### src/rtl/arb_pkg.sv
// Shared types and index/saturation helpers for the dynamic-priority arbiter family.
package arb_pkg;

  typedef enum logic {IDLE, GRANT} arb_state_t;

  // Saturating add, clamped to the largest w-bit unsigned value.
  function automatic int sat_add(input int a, input int b, input int w);
    int lim;
    lim = (1 << w) - 1;
    return (a + b > lim) ? lim : a + b;
  endfunction

  // Wraps an index in [0, 2n) back into [0, n); works for any n, not just powers of two.
  function automatic int idx_wrap(input int i, input int n);
    return (i >= n) ? i - n : i;
  endfunction

endpackage

### src/rtl/arb_pick.sv
// Combinational winner select: highest eff among requesters, ties to the first index at/after rr_ptr.
// Zero latency; no flow control of its own, any_req reports whether anything competed.
module arb_pick
  import arb_pkg::*;
#(
  parameter int N  = 8,
  parameter int EW = 5,
  localparam int GW = $clog2(N)
) (
  input  logic [N-1:0]  req,
  input  logic [EW-1:0] eff [N],
  input  logic [GW-1:0] rr_ptr,
  output logic [GW-1:0] winner,
  output logic          any_req
);

  logic [EW-1:0] best_eff;
  int            scan_idx;

  // Scan in round-robin order; strict '>' keeps the earliest tied index.
  always_comb begin
    winner   = '0;
    any_req  = 1'b0;
    best_eff = '0;
    scan_idx = 0;
    for (int k = 0; k < N; k++) begin
      scan_idx = idx_wrap(int'(rr_ptr) + k, N);
      if (req[scan_idx] && (!any_req || eff[scan_idx] > best_eff)) begin
        any_req  = 1'b1;
        best_eff = eff[scan_idx];
        winner   = GW'(scan_idx);
      end
    end
  end

endmodule

### src/rtl/dyn_prio_arbiter.sv
// N-way arbiter: dynamic priority (prt + age), round-robin ties, optional tenure limit.
// Grant registered one cycle after an enabled IDLE decision; holder releases by dropping req, no preemption.
module dyn_prio_arbiter
  import arb_pkg::*;
#(
  parameter int N       = 8,
  parameter int PW      = 4,
  parameter int MAX_TEN = 0,
  localparam int GW     = $clog2(N)
) (
  input  logic          clk,
  input  logic          rst,
  input  logic          en,
  input  logic [N-1:0]  req,
  input  logic [PW-1:0] prt [N],
  output logic          valid,
  output logic [GW-1:0] grant,
  output logic [N-1:0]  grant_oh
);

  localparam int EW       = PW + 1;
  localparam int TW       = (MAX_TEN > 0) ? $clog2(MAX_TEN + 1) : 1;
  localparam int TEN_LAST = (MAX_TEN > 0) ? MAX_TEN - 1 : 0;

  arb_state_t    state;
  logic [PW-1:0] age [N];
  logic [GW-1:0] rr_ptr;
  logic [TW-1:0] tenure;
  logic [EW-1:0] eff [N];
  logic [GW-1:0] pick_idx;
  logic          pick_any;
  logic          hold_req;
  logic          ten_hit;

  always_comb begin
    for (int i = 0; i < N; i++) begin
      eff[i] = EW'(sat_add(int'(prt[i]), int'(age[i]), PW));
    end
  end

  arb_pick #(.N(N), .EW(EW)) u_pick (
    .req     (req),
    .eff     (eff),
    .rr_ptr  (rr_ptr),
    .winner  (pick_idx),
    .any_req (pick_any)
  );

  // grant_oh avoids indexing req with a grant value that may exceed N-1 for non-power-of-two N.
  assign hold_req = |(req & grant_oh);
  assign ten_hit  = (MAX_TEN != 0) && (tenure == TW'(TEN_LAST));

  always_ff @(posedge clk) begin
    if (rst) begin
      state    <= IDLE;
      valid    <= 1'b0;
      grant    <= '0;
      grant_oh <= '0;
      rr_ptr   <= '0;
      tenure   <= '0;
      for (int i = 0; i < N; i++) age[i] <= '0;
    end else begin
      for (int i = 0; i < N; i++) begin
        if (!req[i]) age[i] <= '0;
      end
      case (state)
        IDLE: begin
          if (en && pick_any) begin
            state    <= GRANT;
            valid    <= 1'b1;
            grant    <= pick_idx;
            grant_oh <= N'(1) << pick_idx;
            rr_ptr   <= GW'(idx_wrap(int'(pick_idx) + 1, N));
            tenure   <= '0;
            for (int i = 0; i < N; i++) begin
              if (req[i]) begin
                if (i == int'(pick_idx)) age[i] <= '0;
                else                     age[i] <= PW'(sat_add(int'(age[i]), 1, PW));
              end
            end
          end
        end
        GRANT: begin
          // en deliberately ignored here so a slowed board cannot stretch or cut a grant.
          if (!hold_req || ten_hit) begin
            state    <= IDLE;
            valid    <= 1'b0;
            grant_oh <= '0;
            tenure   <= '0;
          end else begin
            tenure <= tenure + 1'b1;
          end
        end
        default: state <= IDLE;
      endcase
    end
  end

endmodule

### config.mk
export PLATFORM = asap7
export DESIGN_NAME = dyn_prio_arbiter
export DESIGN_NICKNAME = d
export VERILOG_FILES = /design/src/rtl/arb_pkg.sv /design/src/rtl/arb_pick.sv /design/src/rtl/dyn_prio_arbiter.sv
export SDC_FILE = /design/constraint.sdc
export NUM_CORES = 1
export LEC_CHECK = 0
export BUFFER_PORTS_ARGS = -buffer_cell BUFx2_ASAP7_75t_R
export CELL_PAD_IN_SITES_DETAIL_PLACEMENT = 1
export CELL_PAD_IN_SITES_GLOBAL_PLACEMENT = 1
export CORE_MARGIN = 0.5
export CORE_UTILIZATION = 30
export CORNER = WC
export DETAILED_ROUTE_END_ITERATION = 16
export GPL_TIMING_DRIVEN = 0
export PLACE_DENSITY_LB_ADDON = 0.3
export SYNTH_ARGS = -nofsm -noshare
export SYNTH_HDL_FRONTEND = slang
export SYNTH_SLANG_ARGS = --single-unit
### constraint.sdc
# times in ps, capacitances in fF
create_clock -name clk -period 3350 [get_ports clk]
set_clock_uncertainty 15 [all_clocks]
set_input_delay 167.5 -clock clk [delete_from_list [all_inputs] [get_ports clk]]
set_output_delay 167.5 -clock clk [all_outputs]
set_load 0.5 [all_outputs]
### asap7_excerpts/config.mk
# Some lines of asap7/config.mk
# A value set with ?= is a default, which the design's own settings replace.
export DONT_USE_CELLS          = *x1p*_ASAP7* *xp*_ASAP7*
export DONT_USE_CELLS          += SDF* ICG*
export MIN_ROUTING_LAYER       ?= M2
export MIN_CLK_ROUTING_LAYER   ?= M4
export MAX_ROUTING_LAYER       ?= M7
### asap7_excerpts/tech.lef
# Some lines of asap7/lef/asap7_tech_1x_201209.lef
LAYER M1
  TYPE ROUTING ;
  DIRECTION VERTICAL ;
  PITCH 0.036 ;
  WIDTH 0.018 ;
END M1
LAYER M2
  TYPE ROUTING ;
  DIRECTION HORIZONTAL ;
  WIDTH 0.018 ;
  PITCH 0.045 0.036 ;
END M2
LAYER M3
  TYPE ROUTING ;
  DIRECTION VERTICAL ;
  PITCH 0.036 ;
  WIDTH 0.018 ;
END M3
LAYER M4
  TYPE ROUTING ;
  DIRECTION HORIZONTAL ;
  PITCH 0.048 ;
  WIDTH 0.024 ;
END M4
LAYER M5
  TYPE ROUTING ;
  DIRECTION VERTICAL ;
  PITCH 0.048 ;
  WIDTH 0.024 ;
END M5
LAYER M6
  TYPE ROUTING ;
  DIRECTION HORIZONTAL ;
  PITCH 0.064 ;
  WIDTH 0.032 ;
END M6
LAYER M7
  TYPE ROUTING ;
  DIRECTION VERTICAL ;
  PITCH 0.064 ;
  WIDTH 0.032 ;
  TYPE ROUTING ;
  DIRECTION VERTICAL ;
END M7
# Some lines of asap7/lef/asap7sc7p5t_28_R_1x_220121a.lef
SITE asap7sc7p5t
  CLASS CORE ;
  SIZE 0.054 BY 0.270 ;
END asap7sc7p5t
### asap7_excerpts/setRC.tcl
# Some lines of asap7/setRC.tcl
# Resistance in kohm and capacitance in fF, per um of wire. Final timing uses extracted values instead.
set_layer_rc -layer M2 -resistance 4.62311E-02 -capacitance 1.84542E-01
set_layer_rc -layer M3 -resistance 3.63251E-02 -capacitance 1.53955E-01
set_layer_rc -layer M4 -resistance 2.03083E-02 -capacitance 1.89434E-01
set_layer_rc -layer M5 -resistance 1.93005E-02 -capacitance 1.71593E-01
set_layer_rc -layer M6 -resistance 1.18619E-02 -capacitance 1.76146E-01
set_layer_rc -layer M7 -resistance 1.25311E-02 -capacitance 1.47030E-01
set_wire_rc -signal -resistance 3.23151E-02 -capacitance 1.73323E-01
set_wire_rc -clock -resistance 5.13971E-02 -capacitance 1.44549E-01
### asap7_excerpts/cells.lib
/* Parts of the Liberty data used for synthesis and timing (excerpt, values as in the source).
   Cells: for some kinds of gate, the type with the most total area after synthesis. Some cells of
   the worst setup path after synthesis are included. Some of that path's arcs have their delay
   table, with only the index points near the path's slews and loads. Of an arc's conditions, only
   those that set its delay on the path are kept. The other tables are samples, cut to their first
   index points. All files have the units and conditions of the first. Other cells, attributes and
   tables are omitted. */
/* asap7/lib/NLDM/asap7sc7p5t_AO_RVT_SS_nldm_211120.lib.gz */
library (asap7sc7p5t_AO_RVT_SS_nldm_211120) {
  delay_model : table_lookup;
  capacitive_load_unit (1,ff);
  leakage_power_unit : "1pW";
  time_unit : "1ps";
  voltage_unit : "1V";
  nom_temperature : 100;
  nom_voltage : 0.63;
  operating_conditions (PVT_0P63V_100C) {
    process : 1;
    temperature : 100;
    voltage : 0.63;
  }
  lu_table_template (delay_template_7x7_x1) {
    variable_1 : input_net_transition;
    variable_2 : total_output_net_capacitance;
  }
  power_lut_template (power_template_7x7_x1) {
    variable_1 : input_transition_time;
    variable_2 : total_output_net_capacitance;
  }
  cell (AO21x1_ASAP7_75t_R) {
    area : 0.08748;
    leakage_power () {
      value : 1595.57;
    }
    pin (Y) {
      direction : output;
      function : "(A1 * A2) + (B)";
      internal_power () {
        related_pin : "B";
        when : "(!A1 * !A2)";
        rise_power (power_template_7x7_x1) {
          index_1 ("5, 10, 20");
          index_2 ("0.72, 1.44");
          values ( \
            "0.0825674, 0.085276", \
            "0.0801757, 0.0829891", \
            "0.0757783, 0.0782676" \
          );
        }
      }
    }
    pin (A1) {
      direction : input;
      capacitance : 0.514506;
      rise_capacitance : 0.514506;
      fall_capacitance : 0.50706;
    }
    pin (A2) {
      direction : input;
      capacitance : 0.528252;
      rise_capacitance : 0.528014;
      fall_capacitance : 0.528252;
    }
    pin (B) {
      direction : input;
      capacitance : 0.529141;
      rise_capacitance : 0.525341;
      fall_capacitance : 0.529141;
    }
  }
  cell (AO222x2_ASAP7_75t_R) {
    area : 0.17496;
    pin (Y) {
      direction : output;
      function : "(A1 * A2) + (B1 * B2) + (C1 * C2)";
      timing () {
        related_pin : "B2";
        timing_sense : positive_unate;
        timing_type : combinational;
        when : "(A1 * !A2 * B1 * C1 * !C2)";
        cell_fall (delay_template_7x7_x1) {
          index_1 ("20, 40");
          index_2 ("1.44, 2.88, 5.76");
          values ( \
            "67.8333, 74.7474, 85.5302", \
            "72.3641, 79.3118, 90.0732" \
          );
        }
      }
    }
    pin (A1) {
      direction : input;
      capacitance : 0.505873;
      rise_capacitance : 0.501948;
      fall_capacitance : 0.505873;
    }
    pin (A2) {
      direction : input;
      capacitance : 0.476042;
      rise_capacitance : 0.476042;
      fall_capacitance : 0.475;
    }
    pin (B1) {
      direction : input;
      capacitance : 0.502801;
      rise_capacitance : 0.49837;
      fall_capacitance : 0.502801;
    }
    pin (B2) {
      direction : input;
      capacitance : 0.460242;
      rise_capacitance : 0.460242;
      fall_capacitance : 0.458465;
    }
    pin (C1) {
      direction : input;
      capacitance : 0.547447;
      rise_capacitance : 0.547447;
      fall_capacitance : 0.546457;
    }
    pin (C2) {
      direction : input;
      capacitance : 0.504078;
      rise_capacitance : 0.504078;
      fall_capacitance : 0.498613;
    }
  }
}
/* asap7/lib/NLDM/asap7sc7p5t_INVBUF_RVT_SS_nldm_220122.lib.gz */
library (asap7sc7p5t_INVBUF_RVT_SS_nldm_211120) {
  lu_table_template (delay_template_7x7_x1) {
    variable_1 : input_net_transition;
    variable_2 : total_output_net_capacitance;
  }
  cell (BUFx6f_ASAP7_75t_R) {
    area : 0.1458;
    pin (Y) {
      direction : output;
      function : "A";
      timing () {
        related_pin : "A";
        timing_sense : positive_unate;
        timing_type : combinational;
        cell_fall (delay_template_7x7_x1) {
          index_1 ("10, 20, 40");
          index_2 ("5.76, 11.52");
          values ( \
            "28.6431, 34.2268", \
            "32.1925, 37.8381", \
            "39.0962, 44.7122" \
          );
        }
      }
    }
    pin (A) {
      direction : input;
      capacitance : 1.11924;
      rise_capacitance : 1.11924;
      fall_capacitance : 1.11802;
    }
  }
  cell (INVx1_ASAP7_75t_R) {
    area : 0.04374;
    pin (Y) {
      direction : output;
      function : "!A";
      timing () {
        related_pin : "A";
        timing_sense : negative_unate;
        timing_type : combinational;
        cell_fall (delay_template_7x7_x1) {
          index_1 ("5, 10, 20");
          index_2 ("1.44, 2.88");
          values ( \
            "11.6397, 18.61", \
            "13.475, 20.5114", \
            "17.2632, 24.2587" \
          );
        }
      }
    }
    pin (A) {
      direction : input;
      capacitance : 0.578766;
      rise_capacitance : 0.578766;
      fall_capacitance : 0.578112;
    }
  }
}
/* asap7/lib/NLDM/asap7sc7p5t_SEQ_RVT_SS_nldm_220123.lib */
library (asap7sc7p5t_SEQ_RVT_SS_nldm_220123) {
  power_lut_template (passive_power_template_7x1) {
    variable_1 : input_transition_time;
  }
  cell (DFFHQNx1_ASAP7_75t_R) {
    area : 0.2916;
    leakage_power () {
      value : 3148.24;
    }
    pin (QN) {
      direction : output;
      function : "IQN";
    }
    pin (CLK) {
      direction : input;
      capacitance : 0.446638;
      rise_capacitance : 0.446567;
      fall_capacitance : 0.446638;
      internal_power () {
        when : "(!D * !QN)";
        fall_power (passive_power_template_7x1) {
          index_1 ("5, 10");
          values ( \
            "0.451302, 0.449199" \
          );
        }
      }
    }
    pin (D) {
      direction : input;
      capacitance : 0.524726;
      rise_capacitance : 0.524726;
      fall_capacitance : 0.518657;
    }
    ff (IQN,IQNN) {
      clocked_on : "CLK";
      next_state : "!D";
    }
  }
}
/* asap7/lib/NLDM/asap7sc7p5t_SIMPLE_RVT_SS_nldm_211120.lib.gz */
library (asap7sc7p5t_SIMPLE_RVT_SS_nldm_211120) {
  lu_table_template (delay_template_7x7_x1) {
    variable_1 : input_net_transition;
    variable_2 : total_output_net_capacitance;
  }
  cell (AND2x2_ASAP7_75t_R) {
    area : 0.08748;
    leakage_power () {
      value : 2258.46;
    }
    pin (Y) {
      direction : output;
      function : "(A * B)";
    }
    pin (A) {
      direction : input;
      capacitance : 0.447496;
      rise_capacitance : 0.447496;
      fall_capacitance : 0.437154;
    }
    pin (B) {
      direction : input;
      capacitance : 0.490388;
      rise_capacitance : 0.489888;
      fall_capacitance : 0.490388;
    }
  }
  cell (AND4x2_ASAP7_75t_R) {
    area : 0.11664;
    pin (Y) {
      direction : output;
      function : "(A * B * C * D)";
      timing () {
        related_pin : "B";
        timing_sense : positive_unate;
        timing_type : combinational;
        cell_fall (delay_template_7x7_x1) {
          index_1 ("20, 40");
          index_2 ("1.44, 2.88, 5.76");
          values ( \
            "30.8959, 35.3208, 43.0195", \
            "37.7258, 42.1994, 49.9245" \
          );
        }
      }
    }
    pin (A) {
      direction : input;
      capacitance : 0.551918;
      rise_capacitance : 0.551509;
      fall_capacitance : 0.551918;
    }
    pin (B) {
      direction : input;
      capacitance : 0.510145;
      rise_capacitance : 0.510145;
      fall_capacitance : 0.500609;
    }
    pin (C) {
      direction : input;
      capacitance : 0.506516;
      rise_capacitance : 0.506516;
      fall_capacitance : 0.496073;
    }
    pin (D) {
      direction : input;
      capacitance : 0.524189;
      rise_capacitance : 0.524189;
      fall_capacitance : 0.512559;
    }
  }
  cell (NAND3x1_ASAP7_75t_R) {
    area : 0.16038;
    pin (Y) {
      direction : output;
      function : "(!A) + (!B) + (!C)";
      timing () {
        related_pin : "B";
        timing_sense : negative_unate;
        timing_type : combinational;
        cell_rise (delay_template_7x7_x1) {
          index_1 ("10, 20, 40");
          index_2 ("0.72, 1.44, 2.88, 5.76");
          values ( \
            "19.4659, 24.2594, 33.7513, 52.361", \
            "22.8095, 27.6863, 37.286, 55.9581", \
            "29.8894, 35.0387, 44.4757, 63.1964" \
          );
        }
      }
    }
    pin (A) {
      direction : input;
      capacitance : 1.2053;
      rise_capacitance : 1.2042;
      fall_capacitance : 1.2053;
    }
    pin (B) {
      direction : input;
      capacitance : 1.17111;
      rise_capacitance : 1.17111;
      fall_capacitance : 1.12726;
    }
    pin (C) {
      direction : input;
      capacitance : 1.11928;
      rise_capacitance : 1.11928;
      fall_capacitance : 1.06684;
    }
  }
  cell (OR3x1_ASAP7_75t_R) {
    area : 0.08748;
    pin (Y) {
      direction : output;
      function : "(A) + (B) + (C)";
      timing () {
        related_pin : "A";
        timing_sense : positive_unate;
        timing_type : combinational;
        cell_fall (delay_template_7x7_x1) {
          index_1 ("80, 160, 320");
          index_2 ("0.72, 1.44, 2.88");
          values ( \
            "58.1873, 64.1409, 73.3708", \
            "71.2779, 77.2032, 86.6937", \
            "89.822, 96.1613, 106.068" \
          );
        }
      }
    }
    pin (A) {
      direction : input;
      capacitance : 0.549179;
      rise_capacitance : 0.549179;
      fall_capacitance : 0.548439;
    }
    pin (B) {
      direction : input;
      capacitance : 0.510903;
      rise_capacitance : 0.504309;
      fall_capacitance : 0.510903;
    }
    pin (C) {
      direction : input;
      capacitance : 0.511424;
      rise_capacitance : 0.50249;
      fall_capacitance : 0.511424;
    }
  }
}
======== Word level (Yosys, flattened, before mapping) ========
Memory sizes are Yosys's and may differ from the RTL's.
Index checks and enable logic that the tools add are counted.
W data, S select, Z words.
operators by class
  $add $sub $neg .......................... 33
  multiply operators ...................... 0
  divide/modulo/power cells ............... 0
  order comparisons ....................... 48
  eq/ne operators ......................... 9
  shifts and indexed selects .............. 1
  multiplexer cells ....................... 251
  bitwise operators ....................... 34
  reduce and logical (&&, ||, !) cells .... 26
operators with widths
  kind                     count
  $ge A32 B4 Y1 const B    8
  $gt A32 B5 Y1 const B    8
  $lt A32 B5 Y1 const B    8
  $mux W32                 8
  $not A32 Y32             8
  $ge A32 B5 Y1 const B    7
  $sub A32 B5 Y32 const B  7
  $mux W5                  31
  $mux W1                  150
  $mux W4                  32
  $bmux W5 S3              8
  $add A4 B1 Y5 const B    8
  $add A4 B4 Y5            8
  $gt A5 B4 Y1 const B     8
  $gt A5 B5 Y1             7
  $mux W3                  9
  $bmux W1 S3              8
  $or A1 B1 Y1             24
  $add A3 B3 Y4 const B    4
  $mux W8                  2
  $pmux W8 S2              1
  $eq A3 B3 Y1 const A     4
  $add A3 B1 Y4 const B    2
  $add A3 B2 Y4 const B    2
  other kinds (17)         40
storage, ports and cells
  bits in registers ....................... 16
  latch bits .............................. 0
  memory bits (writable) .................. 32
  bits in read-only memories .............. 0
  input port bits ......................... 43
  output and inout bits ................... 12
  memories ................................ 1
memory list
  name  words  width  read ports  clocked after memory_dff  write ports  RTL line                text
  age   8      4      8           0                         8            dyn_prio_arbiter.sv:26  logic [PW-1:0] age [N];

======== Depth between registers and ports, before layout ========
An unclocked memory read counts as a cell.
  depth after elaboration ................. 45
  gate-level depth with buffers ........... 35

======== By module ========
A second synthesis with hierarchy kept.
second synthesis, totals
  cell total of the unflattened synthesis .. 1119
  area, all modules ....................... 121.072 µm²
by module, submodules not included
  module            instances  cells each  area an instance (µm²)
  arb_pick          1          675         68.511
  dyn_prio_arbiter  1          444         52.561

======== Worst setup path after synthesis ========
Ideal clock, no wire load.
  path type ............................... input to register
  start point ............................. input port prt[9] in the netlist's numbering
  end point ............................... memory age[4][2] (netlist: age[1][2])
  arrival ................................. 1787.4 ps
  path slack .............................. 1539.3 ps
  cell stages on the path ................. 33
  buffers on the path ..................... 3
  path through ............................ INVx1 -> FAx1 -> NOR2x1 -> AO221x1 -> BUFx3 -> NAND3x1 -> AO33x2 -> AOI221x1 -> OR3x1 -> OA221x2 -> AO211x2 -> AO222x2 -> AO221x1 -> AO221x1 -> AO32x1 -> AOI211x1 -> OA222x2 -> OA211x2 -> NOR3x2 -> OA222x2 -> AO21x1 -> AO222x2 -> AO21x2 -> AO21x1 -> OAI21x1 -> AOI211x1 -> OR5x1 -> AND4x2 -> AO21x1 -> BUFx6f -> OR3x1 -> AO32x1 -> BUFx3
RTL lines
  what                RTL line                text
  start: declaration  dyn_prio_arbiter.sv:15  input logic [PW-1:0] prt [N],
  end: declaration    dyn_prio_arbiter.sv:26

======== Use of the excerpt's cells after synthesis ========
cells by type
  library cell                   count  area (µm²)
  DFFHQNx1                       48     13.997
  AO21x1                         113    9.885
  AND2x2                         86     7.523
  INVx1                          109    4.768
  OR3x1                          39     3.412
  NAND3x1                        12     1.925
  BUFx6f                         5      0.729
  AO222x2                        4      0.700
  AND4x2                         2      0.233
  types not in the excerpt (42)  705    80.219
  total                          1123   123.391

======== Slew, load and delay along the worst setup path after synthesis ========
Ideal clock, no wire load.
start of the path
  path type ............................... input to register
  input arrival ........................... 167.5 ps
arc by arc
  library cell    timing arc  edge in and out  input slew (ps)  load capacitance (fF)  cell delay (ps)
  INVx1           A to Y      rise to fall     0.0              2.54                   15.1
  FAx1            A to CON    fall to rise     27.5             3.76                   74.8
  NOR2x1          B to Y      rise to fall     140.1            0.93                   38.5
  AO221x1         C to Y      fall to fall     39.8             0.59                   51.3
  BUFx3           A to Y      fall to fall     17.9             4.37                   35.7
  NAND3x1         B to Y      fall to rise     22.0             1.48                   28.7
  AO33x2          A1 to Y     rise to rise     43.6             0.82                   52.2
  AOI221x1        C to Y      rise to fall     21.2             3.38                   40.1
  OR3x1           A to Y      fall to fall     83.0             0.84                   59.7
  OA221x2         C to Y      fall to fall     22.1             2.52                   47.5
  AO211x2         C to Y      fall to fall     27.2             4.84                   51.3
  AO222x2         B2 to Y     fall to fall     33.3             3.23                   79.1
  [9 not listed]  n/a         n/a              n/a              n/a                    n/a
  AO222x2         A2 to Y     fall to fall     26.5             1.40                   70.8
  AO21x2          A1 to Y     fall to fall     25.2             3.58                   50.1
  AO21x1          A1 to Y     fall to fall     28.4             2.89                   49.1
  OAI21x1         A1 to Y     fall to rise     36.2             5.63                   56.1
  AOI211x1        A2 to Y     rise to fall     92.1             0.87                   47.4
  OR5x1           C to Y      fall to fall     50.1             1.95                   86.3
  AND4x2          B to Y      fall to fall     39.6             1.59                   38.1
  AO21x1          B to Y      fall to fall     14.9             1.12                   36.3
  BUFx6f          A to Y      fall to fall     19.4             6.69                   32.9
  OR3x1           B to Y      fall to fall     18.6             1.91                   53.8
  AO32x1          A1 to Y     fall to fall     30.6             0.59                   45.5
  BUFx3           A to Y      fall to fall     17.5             0.52                   27.0
end of the path
  arrival ................................. 1787.4 ps
  required time ........................... 3326.8 ps
  path slack .............................. 1539.3 ps

==> metrics.txt <==
outcome finished, final reports clean; WHS Path Cells 2; CP max FO 10; Routed WL 3736 um; slowest stage delay, CP 115 ps; WL M2 1562 um; Die Y 21.28 um; worst hold-check path type register to register; Rows 74; Synth Flop Type DFFHQNx1; hold path start grant_oh[6]$_SDFFE_PP0P_; Initial Util 30.58%; worst r2r src age[1][4]$_SDFFCE_PN0P_; post-CTS setup buffers 0; CTS root buf BUFx4; H-Tree Depth 2; PostCTS Resize Cnt 0; Hold WS 86.42 ps; reg2reg end age[0][2]$_SDFFCE_PN0P_; NumNets Final 1230; Final Setup Violations 0; Syn. warnings 1; fraction of layout cells with a size suffix above 1 39.27%; Core ar. 403.5 um^2; pin count of the biggest net entering global routing 17; die area 452.8 um^2; Slowest-stage cell, CP DFFHQNx1; post-synth top area cell DFFHQNx1; Crit path top cell by count AO221x1; Overflow after GRT 0; minimum clock period 1992 ps; top cells by instance count after synthesis AO21x1, INVx1, AND2x2; M3 GRT Util 20.10%; Hold EP grant_oh[6]$_SDFFE_PP0P_; Seq/Total Area, Yosys 11.34%; GRT busiest layer M2; Hold Fails Final Rpt 0; routed vias/inst 8.461; CTS hold repair buffers 0; wire per inst 2.815 um; RSZ-0062 raised after global routing false; antenna cells 0; detailed-route via count 11230; Mapped Area 123.4 um^2; Routed Antenna Nets 0; top cells by area, synth DFFHQNx1, AO21x1, AND2x2; GR Layer Usage M4 1.498%; I/O pins 55; Seq cells post-synth 48; setup TNS 0 ps; drt drc 0; Synth cell types 51; final slew viol count 0; syn avg cell area 0.1099 um^2; first-pass GRT wire length 5594 um; Rel. slew slack 46.14%; WL M3 1841 um; Setup crit start kind register; Post-Synthesis Cells 1123; DR WL M4 286 um; CP arrival 2046 ps; Worst R2R Path Depth 34; Die W 21.28 um; Least-Margin Pin Slew 172.4 ps; M2 Usage GRT 24.01%; Crit Path Class register to register; RePlAce Congestion 0.6290; max cap viols 0; clk slew on worst S/H paths 52 ps; final critical-path share of the clock period 59.48%; top cell type's share of synthesized area 11.34%; clk sink count 48; Layout Area Growth over Synthesis 7.125%; maximum clock insertion buffer count 2; Num CTS Buffers 5; Post-Synthesis Net Count 1175; CTS tree done; ys async rst share 0%; initial DRC count 276; gr usage total 9.707%; Worst-Skew Late Latency 91 ps; worst reg-to-reg setup slack 1358 ps; fill count 2433; FMAX 501.9 MHz; most frequent cell after synthesis AO21x1; PortBufs 48; Worst Path Required 3404 ps; Final HPWL DP 3054 um; DR pass1 iterations 5; vias in the first global route 10170; CP endpoint kind register
-- kinds of logic after synthesis --
group	Yosys count	synth area share [%]
AOI/OAI and AO/OA	441	43.16
xor gates and xnor gates	31	4.088
adders and majority gates	10	1.595
buffers and inverters	191	9.276
DFF	48	11.34
and+or+nand+nor	402	30.53
-- worst max path at each step --
stage	cells past startpoint	from	slack, ps	to
floorplan	33	prt[9]	1539	age[1][2]$_SDFFCE_PN0P_
global placement	34	prt[8]	1330	age[0][2]$_SDFFCE_PN0P_
detailed placement	35	prt[8]	1330	age[0][2]$_SDFFCE_PN0P_
CTS	35	age[1][4]$_SDFFCE_PN0P_	1362	age[0][2]$_SDFFCE_PN0P_
global route	35	age[1][4]$_SDFFCE_PN0P_	1289	age[0][2]$_SDFFCE_PN0P_
finish	34	age[1][4]$_SDFFCE_PN0P_	1358	age[0][2]$_SDFFCE_PN0P_
-- sequential cells by signal (all words and copies together), names as in the netlist --
name,count
age,32
rr_ptr,3
state,1
grant,3
grant_oh,8
valid,1
-- metrics by stage --
| stage | instances | cell area, um^2 | setup slack [ps] | utilization [%] |
|---|---|---|---|---|
| after floorplan | 1123 | 123.4 | 1539 | - |
| after global placement | 1319 | 131.2 | 1330 | 32.52 |
| after detailed placement | 1319 | 131.2 | 1330 | 32.52 |
| after CTS | 1327 | 132.2 | 1362 | 32.76 |
| after global routing | 1327 | 132.2 | 1289 | 32.76 |
| final | 1327 | 132.2 | 1358 | 32.76 |
-- cells in the final DEF (no fill, tap or decap), types with 4 or more instances in the layout --
master / n
AO211x2: 6
AO221x1: 26
AND2x2: 86
OA211x2: 57
OR4x1: 32
NAND2x1: 73
AND3x1: 52
BUFx6f: 5
XNOR2x2: 15
OA222x2: 7
OA21x2: 72
AND4x1: 17
AOI211x1: 19
AO21x1: 113
AO22x1: 10
AOI21x1: 38
OAI22x1: 6
AO32x1: 28
BUFx4: 5
DFFHQNx1: 48
BUFx2: 104
OA31x2: 8
OAI21x1: 14
OA22x2: 4
XOR2x2: 11
AOI221x1: 14
NAND3x1: 12
BUFx3: 20
XNOR2x1: 5
INVx1: 109
OR3x1: 39
AO222x2: 4
AOI22x1: 4
FAx1: 9
NOR3x1: 5
OR2x2: 35
NOR2x1: 40
-- worst max-delay path: cells and delay by family, from the launching register on --
family	cells	cell delay, ps
simple gates	10	497
buf+inv	4	171
compound gates	19	1080
fa+ha+maj	1	77
flops	1	115
-- metal layers --
metal / vias to the layer above / part of all wire (%)
M7: - / 0
M6: 0 / 0
M5: 0 / 1.2
M4: 37 / 7.7
M3: 601 / 49
M2: 6361 / 42
M1: 4229 / -
-- layout make-up --
class	instances	area, um^2	share of cell area, %
Inverter	109	4.768	3.607
Multi-Input combinational cell	884	97.95	74.10
Buffer	82	6.678	5.052
Timing Repair Buffer	48	3.499	2.647
Clock inverter	3	0.4666	0.3530
Clock buffer	5	0.5103	0.3861
Sequential cell	48	14.00	10.59
Tap cell	148	4.316	3.265
Power is left out: the tool's default activity adds up to more than one toggle a clock period on the data nets, which glitch-free logic cannot reach.
